<file path="src/rtl/control_sequencer.sv">
// control_sequencer: hardwired T-state control unit for the single-bus DataPath.
// Fetch in T0-T2, opcode-driven execute in T3-T7, HALT until clear.
module control_sequencer #(
  parameter logic [4:0] ALU_INC = 5'b11111,
  parameter logic [4:0] ALU_ADD = 5'b00011
) (
  input  logic       clock,
  input  logic       clear,
  input  logic [4:0] opcode,
  input  logic       ConOut,
  input  logic       stop,
  output logic       HiIn,
  output logic       LoIn,
  output logic       ZIn,
  output logic       PCIn,
  output logic       MDRIn,
  output logic       MARIn,
  output logic       YIn,
  output logic       OPortIn,
  output logic       IRIn,
  output logic       HiOut,
  output logic       LoOut,
  output logic       ZHiOut,
  output logic       ZLoOut,
  output logic       PCOut,
  output logic       MDROut,
  output logic       IPortOut,
  output logic       COut,
  output logic       Gra,
  output logic       Grb,
  output logic       Grc,
  output logic       RIn,
  output logic       ROut,
  output logic       BAOut,
  output logic       Conin,
  output logic       memread,
  output logic       memwrite,
  output logic [4:0] ALUCode,
  output logic       run
);

  typedef enum logic [3:0] {
    S_RESET, S_T0, S_T1, S_T2, S_T3,
    S_T4, S_T5, S_T6, S_T7, S_HALT
  } state_t;

  state_t state_q, state_d, last_s;

  logic is_alu3, is_imm, is_mdiv, is_un;
  logic is_ld, is_ldi, is_st, is_br;
  logic is_jr, is_in, is_out, is_mfhi;
  logic is_mflo, is_halt;

  assign is_alu3 = (opcode >= 5'd3) && (opcode <= 5'd11);
  assign is_imm  = (opcode >= 5'd12) && (opcode <= 5'd14);
  assign is_mdiv = (opcode == 5'd15) || (opcode == 5'd16);
  assign is_un   = (opcode == 5'd17) || (opcode == 5'd18);
  assign is_ld   = (opcode == 5'd0);
  assign is_ldi  = (opcode == 5'd1);
  assign is_st   = (opcode == 5'd2);
  assign is_br   = (opcode == 5'd19);
  assign is_jr   = (opcode == 5'd20);
  assign is_in   = (opcode == 5'd22);
  assign is_out  = (opcode == 5'd23);
  assign is_mfhi = (opcode == 5'd24);
  assign is_mflo = (opcode == 5'd25);
  assign is_halt = (opcode == 5'd27);

  // Final T-state of the decoded instruction
  always_comb begin
    last_s = S_T2;
    unique case (1'b1)
      is_alu3, is_imm, is_ldi:  last_s = S_T5;
      is_mdiv, is_br:           last_s = S_T6;
      is_un:                    last_s = S_T4;
      is_ld, is_st:             last_s = S_T7;
      is_jr, is_in, is_out,
      is_mfhi, is_mflo:         last_s = S_T3;
      default:                  last_s = S_T2;
    endcase
  end

  // Next state: step, wrap to T0, or divert to HALT
  always_comb begin
    state_d = state_q;
    unique case (state_q)
      S_RESET: state_d = stop ? S_HALT : S_T0;
      S_HALT:  state_d = S_HALT;
      S_T0:    state_d = S_T1;
      S_T1:    state_d = S_T2;
      default: begin
        if (state_q == S_T2 && is_halt)
          state_d = S_HALT;
        else if (state_q >= last_s)
          state_d = stop ? S_HALT : S_T0;
        else
          state_d = state_t'(state_q + 4'd1);
      end
    endcase
  end

  // State register, aborts instantly on clear
  always_ff @(posedge clock or negedge clear) begin
    if (!clear) state_q <= S_RESET;
    else        state_q <= state_d;
  end

  // Control word decode from state, opcode and ConOut
  always_comb begin
    HiIn = 1'b0; LoIn = 1'b0; ZIn = 1'b0;
    PCIn = 1'b0; MDRIn = 1'b0; MARIn = 1'b0;
    YIn = 1'b0; OPortIn = 1'b0; IRIn = 1'b0;
    HiOut = 1'b0; LoOut = 1'b0; ZHiOut = 1'b0;
    ZLoOut = 1'b0; PCOut = 1'b0; MDROut = 1'b0;
    IPortOut = 1'b0; COut = 1'b0;
    Gra = 1'b0; Grb = 1'b0; Grc = 1'b0;
    RIn = 1'b0; ROut = 1'b0; BAOut = 1'b0;
    Conin = 1'b0; memread = 1'b0; memwrite = 1'b0;
    ALUCode = 5'd0;
    run = (state_q != S_HALT);
    unique case (state_q)
      S_T0: begin
        PCOut = 1'b1; MARIn = 1'b1; ZIn = 1'b1;
        ALUCode = ALU_INC;
      end
      S_T1: begin
        ZLoOut = 1'b1; PCIn = 1'b1;
        memread = 1'b1; MDRIn = 1'b1;
      end
      S_T2: begin
        MDROut = 1'b1; IRIn = 1'b1;
      end
      S_T3: begin
        unique case (1'b1)
          is_alu3, is_imm: begin
            Grb = 1'b1; ROut = 1'b1; YIn = 1'b1;
          end
          is_mdiv: begin
            Gra = 1'b1; ROut = 1'b1; YIn = 1'b1;
          end
          is_un: begin
            Grb = 1'b1; ROut = 1'b1; ZIn = 1'b1;
            ALUCode = opcode;
          end
          is_ld, is_ldi, is_st: begin
            Grb = 1'b1; BAOut = 1'b1; YIn = 1'b1;
          end
          is_br: begin
            Gra = 1'b1; ROut = 1'b1; Conin = 1'b1;
          end
          is_jr: begin
            Gra = 1'b1; ROut = 1'b1; PCIn = 1'b1;
          end
          is_in: begin
            IPortOut = 1'b1; Gra = 1'b1; RIn = 1'b1;
          end
          is_out: begin
            Gra = 1'b1; ROut = 1'b1; OPortIn = 1'b1;
          end
          is_mfhi: begin
            HiOut = 1'b1; Gra = 1'b1; RIn = 1'b1;
          end
          is_mflo: begin
            LoOut = 1'b1; Gra = 1'b1; RIn = 1'b1;
          end
          default: ;
        endcase
      end
      S_T4: begin
        unique case (1'b1)
          is_alu3: begin
            Grc = 1'b1; ROut = 1'b1; ZIn = 1'b1;
            ALUCode = opcode;
          end
          is_imm: begin
            COut = 1'b1; ZIn = 1'b1;
            ALUCode = opcode;
          end
          is_mdiv: begin
            Grb = 1'b1; ROut = 1'b1; ZIn = 1'b1;
            ALUCode = opcode;
          end
          is_un: begin
            ZLoOut = 1'b1; Gra = 1'b1; RIn = 1'b1;
          end
          is_ld, is_ldi, is_st: begin
            COut = 1'b1; ZIn = 1'b1;
            ALUCode = ALU_ADD;
          end
          is_br: begin
            PCOut = 1'b1; YIn = 1'b1;
          end
          default: ;
        endcase
      end
      S_T5: begin
        unique case (1'b1)
          is_alu3, is_imm, is_ldi: begin
            ZLoOut = 1'b1; Gra = 1'b1; RIn = 1'b1;
          end
          is_mdiv: begin
            ZLoOut = 1'b1; LoIn = 1'b1;
          end
          is_ld, is_st: begin
            ZLoOut = 1'b1; MARIn = 1'b1;
          end
          is_br: begin
            COut = 1'b1; ZIn = 1'b1;
            ALUCode = ALU_ADD;
          end
          default: ;
        endcase
      end
      S_T6: begin
        unique case (1'b1)
          is_mdiv: begin
            ZHiOut = 1'b1; HiIn = 1'b1;
          end
          is_ld: begin
            memread = 1'b1; MDRIn = 1'b1;
          end
          is_st: begin
            Gra = 1'b1; ROut = 1'b1; MDRIn = 1'b1;
          end
          is_br: begin
            ZLoOut = ConOut; PCIn = ConOut;
          end
          default: ;
        endcase
      end
      S_T7: begin
        unique case (1'b1)
          is_ld: begin
            MDROut = 1'b1; Gra = 1'b1; RIn = 1'b1;
          end
          is_st: memwrite = 1'b1;
          default: ;
        endcase
      end
      default: ;
    endcase
  end

endmodule

</file>
<file path="config.mk">
export PLATFORM = asap7
export DESIGN_NAME = control_sequencer
export DESIGN_NICKNAME = d
export VERILOG_FILES = /design/src/rtl/control_sequencer.sv
export SDC_FILE = /design/constraint.sdc
export NUM_CORES = 1
export LEC_CHECK = 0
export ABC_AREA = 1
export BUFFER_PORTS_ARGS = -buffer_cell BUFx2_ASAP7_75t_R
export CORE_ASPECT_RATIO = 1.25
export CORE_MARGIN = 1.2
export CORE_UTILIZATION = 50
export CORNER = BC
export CTS_CLUSTER_SIZE = 40
export DETAILED_ROUTE_END_ITERATION = 12
export PLACE_DENSITY_LB_ADDON = 0.05
export SLEW_MARGIN = 20
export SYNTH_ARGS = -nofsm -noshare
export SYNTH_HDL_FRONTEND = slang
export SYNTH_SLANG_ARGS = --single-unit
</file>
<file path="constraint.sdc">
# times in ps, capacitances in fF
create_clock -name clock -period 230 [get_ports clock]
set_clock_uncertainty 15 [all_clocks]
set_input_delay 11.5 -clock clock [delete_from_list [all_inputs] [get_ports clock]]
set_output_delay 11.5 -clock clock [all_outputs]
set_load 0.5 [all_outputs]
</file>
==> results of run 1 <==
==> per-stage QoR <==
stage / utilization / TNS (ps) / instance area [µm²] / worst slack [ps]
floorplan: - / 0 / 15.8 / 22.5
global placement: 0.677 / 0 / 20.0 / 17.0
detailed placement: 0.677 / 0 / 20.0 / 12.5
CTS: 0.723 / 0 / 21.3 / 1.87
global route: 0.751 / -6.35 / 22.2 / -3.21
finish: 0.751 / 0 / 22.2 / 3.48
==> cell type report <==
cell class,count,share of cell area
Multi-Input combinational cell,115,0.568
Tie cell,4,0.00789
Tap cell,44,0.0579
Sequential cell,4,0.0684
Inverter,21,0.0546
Timing Repair Buffer,66,0.234
Clock buffer,3,0.00987
==> synthesized netlist by cell type (2+ instances only) <==
library cell	number
DFFASRHQNx1	4
AND2x2	14
OR3x1	3
NAND2x2	7
AND4x1	2
OA21x2	9
OR5x1	2
INVx1	16
NOR2x1	14
AND3x1	12
OAI21x1	5
BUFx2	2
AOI21x1	3
OR4x1	3
INVx2	2
NOR2x2	3
NAND2x1	10
BUFx6f	3
NAND3x1	2
INVx3	2
AO21x1	11
NOR3x1	4
AO32x1	3
==> cells in the final DEF, fill, tap and decap left out, types with 6 or more instances in the layout <==
master   synthesis  final
INVx2            2      6
INVx1           16     11
BUFx2            2     44
AO21x1          11     11
AND3x1          12     11
NAND2x1         10     10
NOR2x1          14     12
NAND2x2          7      7
AND2x2          14     10
BUFx3            1     25
OA21x2           9      9
==> worst max-delay path, stage by stage (launching register included) <==
cell,delay [ps]
DFFASRHQNx1,50
BUFx3,19
AND2x4,17
AND2x4,20
AND2x4,18
NOR2x2,9
NAND2x2,10
OA21x2,16
BUFx3,12
==> per-layer routing <==
metal | wire length (µm) | part of all wire | GRT usage
M7 | 0 | 0 | 0
M6 | 0 | 0 | 0
M5 | 17 | 0.039 | 0.0225
M4 | 41 | 0.093 | 0.0124
M3 | 227 | 0.52 | 0.181
M2 | 154 | 0.35 | 0.169
==> path summary, 6_finish.rpt <==
kind / start / to / slack (ps)
min in group asynchronous: clear / state_q[1] / 3
setup / recovery: state_q[0] / ALUCode[0] / 3
max in group asynchronous: clear / state_q[3] / 186
setup reg to reg: state_q[0] / state_q[3] / 19
hold reg to reg: state_q[3] / state_q[3] / 57
hold / removal: stop / state_q[3] / 1
==> power breakdown <==
part	total [µW]	switching, µW	internal (µW)
Sequential	53.5	11.7	41.8
Combinational	439	207	232
Clock	27.5	10.3	17.2
==> cells by family (layout without fill, tap and decap cells) <==
kind of cell / count (synthesis) / in the layout / share of synthesized area
buf+inv: 28 / 90 / 0.130
other cells: 1 / 4 / 0.00278
flops: 4 / 4 / 0.0965
simple gates: 82 / 82 / 0.549
compound gates: 33 / 33 / 0.222
==> what timing repair did <==
action | CTS | global route
setup buffers | 7 | 5
setup endpoints to repair | 5 | 5
pin swaps | 4 | 7
hold buffers | 4 | 0
gates resized for setup | 6 | 12
endpoints found under the hold margin | 5 | 0
==> results.toml, run 1 <==
[cells_and_area]
antennaDiodeCount = 0
multi_input_area_um2 = 12.6
largest-register = "state_q"
top_regs = "state_q (4)"
drive_above_1_share = 0.563
fillers = 183
final_cells = 257
largest_reg_flops = 4
regArea_um2 = 1.52
syn_to_final_growth_pct = 41.0
nNetsFinal = 224

[place]
place.port_buffers = 40
place_congestion = 0.498
place_inst = 238
hpwl_um = 352

[worst_hold_path]
holdPathStages = 4
min_path_type = "in2reg"

[critical_path]
crit_path_end_kind = "output pin"
startpoint_type = "flop"
path_max_fanout = 13
required_ps = 204
critPathKind = "reg2out"
critical_path_arrival_ps = 200
ff2ff_path_depth = 10

[sta]
slew_headroom = 0.858
period_needed_ps = 227
maxSlewViolCount = 0
hold_ws_ps = 1.35
fin_crit_sh = 0.985
fmax_mhz = 4410
tightest_slew_ps = 45.3
finalSetupViolCount = 0
rsz0062_at_grt = "yes"
finalHoldViolCount = 0

[clock_network]
cts.sinks = 4
clock_latency_ps = 25
cts_tree = "done"
path_clk_slew_ps = 8
htree_num_levels = 1
cts_buffer_depth = 2
root_buffer = "BUFx2"
numCtsBuffers = 3

[pwr]
power.density_mw_per_mm2 = 23500
p_leak_uw = 0.0160
ir_worst_vdd_uv = 15200
p_total_uw = 520

[synth]
syn_area_per_cell_um2 = 0.106
yosysWarningCount = 1
async_flop_share = 1.00
synth_area_leader_cell = "DFFASRHQNx1"
ys_seq_area_frac = 0.0965
synth_ff_type = "DFFASRHQNx1"
yosys-top-cells-area = "DFFASRHQNx1, AND2x2, NOR2x1"
synth_area_um2 = 15.7
synth_top_area_share = 0.0965
synth_cell_types = 35
ys_ff_latch = 4
synthCells = 148

[outcome]
outcome = "finished clean"

[global_route]
grt_max_degree = 14
grt_use_total = 0.0810
grt_pass1_vias = 1544
grt_pass1_wl_um = 698
overflow = 0

[route]
post_drt_wl_per_cell_um = 1.71
dr.first_iter.drc_count = 18
first_pass_iters = 2
vias_per_cell = 6.22
num_vias = 1599
antenna_left = 0
drc = 0
totalWireLength_um = 440

[floorplanning]
coreArea_um2 = 29.5
start_util = 0.533
die_w_um = 7.41
dieArea_um2 = 64.3
pin_count = 41
rows = 22
die_y_um = 8.67

[job]
cap_violations = 0
No activity file was read; power rests on OpenSTA's default activity.
==> run 2, diff against run 1 <==
--- a/config.mk
+++ b/config.mk
@@ -9,7 +9,7 @@
 export BUFFER_PORTS_ARGS = -buffer_cell BUFx2_ASAP7_75t_R
 export CORE_ASPECT_RATIO = 1.25
 export CORE_MARGIN = 1.2
-export CORE_UTILIZATION = 50
+export CORE_UTILIZATION = 25
 export CORNER = BC
 export CTS_CLUSTER_SIZE = 40
 export DETAILED_ROUTE_END_ITERATION = 12
==> results.toml, run 2 (synthesis results as in run 1) <==
[sta]
hold_ws_ps = -0.116
finalWorstSetupSlack_ps = 0.594
rsz0062_at_grt = "yes"
tightest_slew_ps = 42.0
period_needed_ps = 229
finalSetupViolCount = 0
fin_crit_sh = 0.997
maxSlewViolCount = 0
finalHoldViolCount = 1
slew_headroom = 0.869
fmax_mhz = 4360
fin_setup_tns_ps = 0

[critical_path]
cp_cell_sequence = "BUFx3 > AND2x2 > AND2x4 > AND2x2 > NOR2x2 > NAND2x2 > OA21x2 > BUFx2"
crit_top_cell = "AND2x2"
required_ps = 204
critical_path_arrival_ps = 203
crit_path_end_kind = "output pin"
cp_slowest_cell = "DFFASRHQNx1"
path_max_fanout = 13
critPathKind = "reg2out"
startpoint_type = "flop"
cp_top_family = "simple AND/OR/NAND/NOR gates"
cp_slowest_stage_delay_ps = 44
cp_num_buf_inv = 2

[cells_and_area]
final_cell_mix = "BUFx2, BUFx3, NOR2x1, INVx1"
nNetsFinal = 222
regArea_um2 = 1.52
antennaDiodeCount = 0
syn_to_final_growth_pct = 42.4
final_common_cell = "BUFx2"
fin_util = 0.369
multi_input_area_um2 = 12.5
top_regs = "state_q (4)"
largest_reg_flops = 4
fillers = 340
drive_above_1_share = 0.555
largest-register = "state_q"

[route]
num_vias = 1550
antenna_left = 0
vias_per_cell = 5.64
wl_m2_um = 163
post_drt_wl_per_cell_um = 1.80
wl_m3_um = 284
totalWireLength_um = 494
drc = 0
routed-wl-m4_um = 25
dr.first_iter.drc_count = 12
first_pass_iters = 4

[outcome]
outcome = "finished with violations"
violations = "hold timing"

[floorplanning]
rows = 32
dieArea_um2 = 107
die_y_um = 11.3
pin_count = 41
start_util = 0.259
coreArea_um2 = 60.7
die_w_um = 9.49

[job]
cap_violations = 0

[pwr]
ir_worst_vdd_uv = 3040
power.density_mw_per_mm2 = 22100
p_total_uw = 495
p_leak_uw = 0.0156

[place]
hpwl_um = 426
pre_cts_ws_ps = 13.3
place.port_buffers = 40
place_congestion = 0.549

[clock_network]
cts_buffer_depth = 2
root_buffer = "BUFx2"
htree_num_levels = 1
cts_tree = "done"
path_clk_slew_ps = 7
cts.sinks = 4
numCtsBuffers = 3
clock_latency_ps = 25

[global_route]
grt_pass1_vias = 1589
overflow = 0
grt_use_total = 0.0572
grt_pass1_wl_um = 774
grt_max_degree = 14

[worst_hold_path]
min_path_type = "in2reg"
==> run 2: changes by cell type in the layout (fill, tap and decap cells not counted) <==
cell	before	now
AND3x2	1	2
INVx1	11	12
BUFx2	44	47
BUFx3	25	20
AND3x4	2	1
INVx4	1	0
==> run 2: area by class of cell <==
| type | instances | share of cell area |
|---|---|---|
| timing repair buffer | 64 | 0.221 |
| clock buffer | 3 | 0.00977 |
| tie | 4 | 0.00782 |
| tap | 64 | 0.0834 |
| multi-input combinational | 115 | 0.558 |
| sequential | 4 | 0.0678 |
| inverter | 21 | 0.0521 |
==> run 2: tightest hold or removal path, stage by stage <==
cell,delay [ps]
BUFx2,10
BUFx2,14
AOI21x1,9
OAI21x1,7
==> run 2: what timing repair did <==
action	4_1_cts	5_1_grt
gates resized for setup	7	4
setup endpoints to repair	5	6
setup buffers	7	1
hold endpoints to repair	5	0
hold buffers	4	0
pin swaps	5	1
==> run 2: path summary, 6_finish.rpt <==
| kind | depth (start not counted) | startpoint | end | slack (ps) |
|---|---|---|---|---|
| min | 4 | stop | state_q[3] | -0.1 |
| max reg2reg | 10 | state_q[0] | state_q[3] | 15 |
| min reg2reg | 1 | state_q[0] | state_q[0] | 45 |
| max in group asynchronous | 4 | clear | state_q[1] | 189 |
| min in group asynchronous | 4 | clear | state_q[3] | 0.2 |
| max | 8 | state_q[1] | ALUCode[0] | 0.6 |
==> run 2: report_power, final <==
group / internal, µW / total [µW] / leakage (µW) / switching (µW)
Sequential: 41.8 / 55.1 / 0.000454 / 13.2
Clock: 17.1 / 27.2 / 0.000130 / 10.0
Combinational: 212 / 413 / 0.0150 / 201
Total: 271 / 495 / 0.0156 / 224
==> run 2: per-stage QoR <==
stage          area [µm²]  std cells
5_1_grt              22.4        275
4_1_cts              22.2        274
2_1_floorplan        15.8        151
3_3_place_gp         20.7        260
6_report             22.4        275
3_5_place_dp         20.7        260
==> run 2: layer usage <==
layer,GRT usage,share of wire,vias up
M6,0,0,0
M5,0.0155,0.040,0
M1,-,-,621
M2,0.103,0.33,823
M4,0.0104,0.051,30
M3,0.143,0.57,76
M7,0,0,-
==> run 3, diff against run 2 <==
--- a/config.mk
+++ b/config.mk
@@ -5,7 +5,7 @@
 export SDC_FILE = /design/constraint.sdc
 export NUM_CORES = 1
 export LEC_CHECK = 0
-export ABC_AREA = 1
+export ABC_AREA = 0
 export BUFFER_PORTS_ARGS = -buffer_cell BUFx2_ASAP7_75t_R
 export CORE_ASPECT_RATIO = 1.25
 export CORE_MARGIN = 1.2
==> results.toml, run 3 <==
[synth]
netlist_top_cells_count = "AND3x1, AND2x2, OA21x2, AO21x1"
synth_ff_type = "DFFASRHQNx1"
ys_ff_latch = 4
synthMostInstantiatedCell = "AND3x1"
synth_area_um2 = 16.1
synth_area_leader_cell = "AND3x1"
synth_comb_area_leader = "simple AND/OR/NAND/NOR gates"
async_flop_share = 1.00
synth_top_area_share = 0.104
yosys-top-cells-area = "AND3x1, OA21x2, DFFASRHQNx1"
synthCells = 156
ys_seq_area_frac = 0.0945
synth-compound-area-share = 0.329
synthSimpleGateAreaFrac = 0.469
synth_cell_types = 28
synthXorXnorAreaFrac = 0
synth_adder_area_share = 0
syn_area_per_cell_um2 = 0.103
yosysWarningCount = 1

[cells_and_area]
fin_util = 0.360
syn_to_final_growth_pct = 37.2
final_common_cell = "BUFx2"
largest-register = "state_q"
nNetsFinal = 221
fillers = 343
largest_reg_flops = 4
drive_above_1_share = 0.529
final_cell_mix = "BUFx2, AND3x1, BUFx3, OA21x2"
antennaDiodeCount = 0
top_regs = "state_q (4)"

[floorplanning]
die_w_um = 9.57
die_y_um = 11.4
start_util = 0.263
rows = 32
coreArea_um2 = 61.1
pin_count = 41
dieArea_um2 = 109

[critical_path]
cp_top_family = "buffers and inverters"
cp_slowest_cell = "DFFASRHQNx1"
cp_num_buf_inv = 3
crit_path_end_kind = "output pin"
cp_cell_sequence = "BUFx3 > AND2x4 > AND3x1 > BUFx3 > AO221x1 > AO221x1 > BUFx3"
cp_slowest_stage_delay_ps = 48
crit_top_cell = "BUFx3"
required_ps = 204
startpoint_type = "flop"
critPathKind = "reg2out"
critical_path_arrival_ps = 204
path_max_fanout = 5

[sta]
fin_crit_sh = 1.00
maxSlewViolCount = 0
finalSetupViolCount = 1
finalHoldViolCount = 0
tightest_slew_ps = 42.4
rsz0062_at_grt = "yes"
finalWorstSetupSlack_ps = -0.0760
fmax_mhz = 4350
period_needed_ps = 230
slew_headroom = 0.867

[global_route]
grt_pass1_wl_um = 807
grt_use_total = 0.0579
grt_pass1_vias = 1611
overflow = 0
grt_max_degree = 16

[route]
dr.first_iter.drc_count = 68
totalWireLength_um = 529
num_vias = 1720
vias_per_cell = 6.28
antenna_left = 0
post_drt_wl_per_cell_um = 1.93
first_pass_iters = 3
drc = 0

[pwr]
switching_power_uw = 193
p_leak_uw = 0.0150
combPwrFrac = 0.826
p_total_uw = 469
ir_worst_vdd_uv = 2640
power.density_mw_per_mm2 = 21300
p_int_uw = 276
p_seq_frac = 0.114
swShare = 0.412
clkPwrFrac = 0.060

[clock_network]
cts.sinks = 4
cts_tree = "done"
path_clk_slew_ps = 7
root_buffer = "BUFx2"
htree_num_levels = 1
cts_buffer_depth = 2
numCtsBuffers = 3
clock_latency_ps = 26

[outcome]
outcome = "finished with violations"
violations = "setup timing"

[place]
place.port_buffers = 40
hpwl_um = 431
place_congestion = 0.522

[worst_hold_path]
min_path_type = "in2async"

[job]
cap_violations = 0
==> run 3: cell count changes in the layout (fill, tap and decap cells not counted), sizes merged, moves of 6 or more <==
cell,delta
AND4,+6
INV,-11
NAND2,-11
NOR2,-9
OA21,+6
OR2,+7
==> run 3: area by class of cell <==
| cell class | count | area (µm²) | share of cell area |
|---|---|---|---|
| flip-flops and latches | 4 | 1.52 | 0.0688 |
| clock buffers | 3 | 0.219 | 0.00993 |
| repair buffers | 61 | 4.86 | 0.220 |
| well taps | 64 | 1.87 | 0.0847 |
| multi-input cells | 128 | 12.9 | 0.587 |
| inverters | 10 | 0.467 | 0.0212 |
| tie cells | 4 | 0.175 | 0.00794 |
==> run 3: metrics by stage <==
stage / std cells / hold WS [ps] / area, µm² / setup TNS (ps) / setup slack, ps
detailed placement: 263 / -5.36 / 20.9 / 0 / 14.6
global route: 274 / 11.8 / 22.0 / -15.9 / -6.14
finish: 274 / 10.3 / 22.0 / -0.0760 / -0.0760
floorplan: 159 / -20.4 / 16.2 / 0 / 11.5
global placement: 263 / -5.34 / 20.9 / 0 / 16.0
CTS: 273 / 10.8 / 21.8 / 0 / 0.0960
==> run 3: worst paths after layout <==
check | from | to | slack [ps] | cells after the start
worst min register to register | state_q[0] | state_q[0] | 36 | 2
worst max register to register | state_q[0] | state_q[3] | 13 | 7
worst max-delay path | state_q[0] | Gra | -0.08 | 7
min in group clock | stop | state_q[3] | 16 | 4
worst min-delay path | clear | state_q[2] | 10 | 5
max in group asynchronous | clear | state_q[0] | 178 | 5
==> run 3: worst register-to-register path, stage delays in order (launching register included) <==
cell         delay [ps]
DFFASRHQNx1          48
BUFx3                22
AO221x1              23
AND4x1               18
NOR3x1               13
AND5x1               31
OA31x2               23
OR3x1                11
==> run 3: cell families after synthesis <==
| group | Yosys count |
|---|---|
| buffers and inverters | 23 |
| other | 1 |
| AND/OR/NAND/NOR | 82 |
| flip-flops | 4 |
| AO/OA/AOI/OAI | 46 |
==> run 3: routing by layer <==
metal,global-route usage,wire (µm),vias to the layer above,share of wire
M4,0.0157,40,23,0.076
M6,0,0,0,0
M7,0,0,-,0
M5,0.0103,19,0,0.036
M2,0.125,205,918,0.39
M3,0.126,263,97,0.50
M1,-,-,682,-
==> run 3: timing repair <==
item,CTS,global route
gates resized for setup,2,6
pin swaps,0,5
setup buffers,3,1
endpoints found under the hold margin,4,0
cloned,0,0
hold buffers,4,0
endpoints found under the setup margin,6,6
==> run 3: power by group through the flow <==
stage               sequential (µW)  combinational (µW)  clock, µW
floorplan                      51.1                 259          0
global placement               60.0                 352          0
detailed placement             59.4                 352          0
CTS                            53.7                 381       27.7
global route                   54.5                 406       29.3
finish                         53.6                 387       27.9
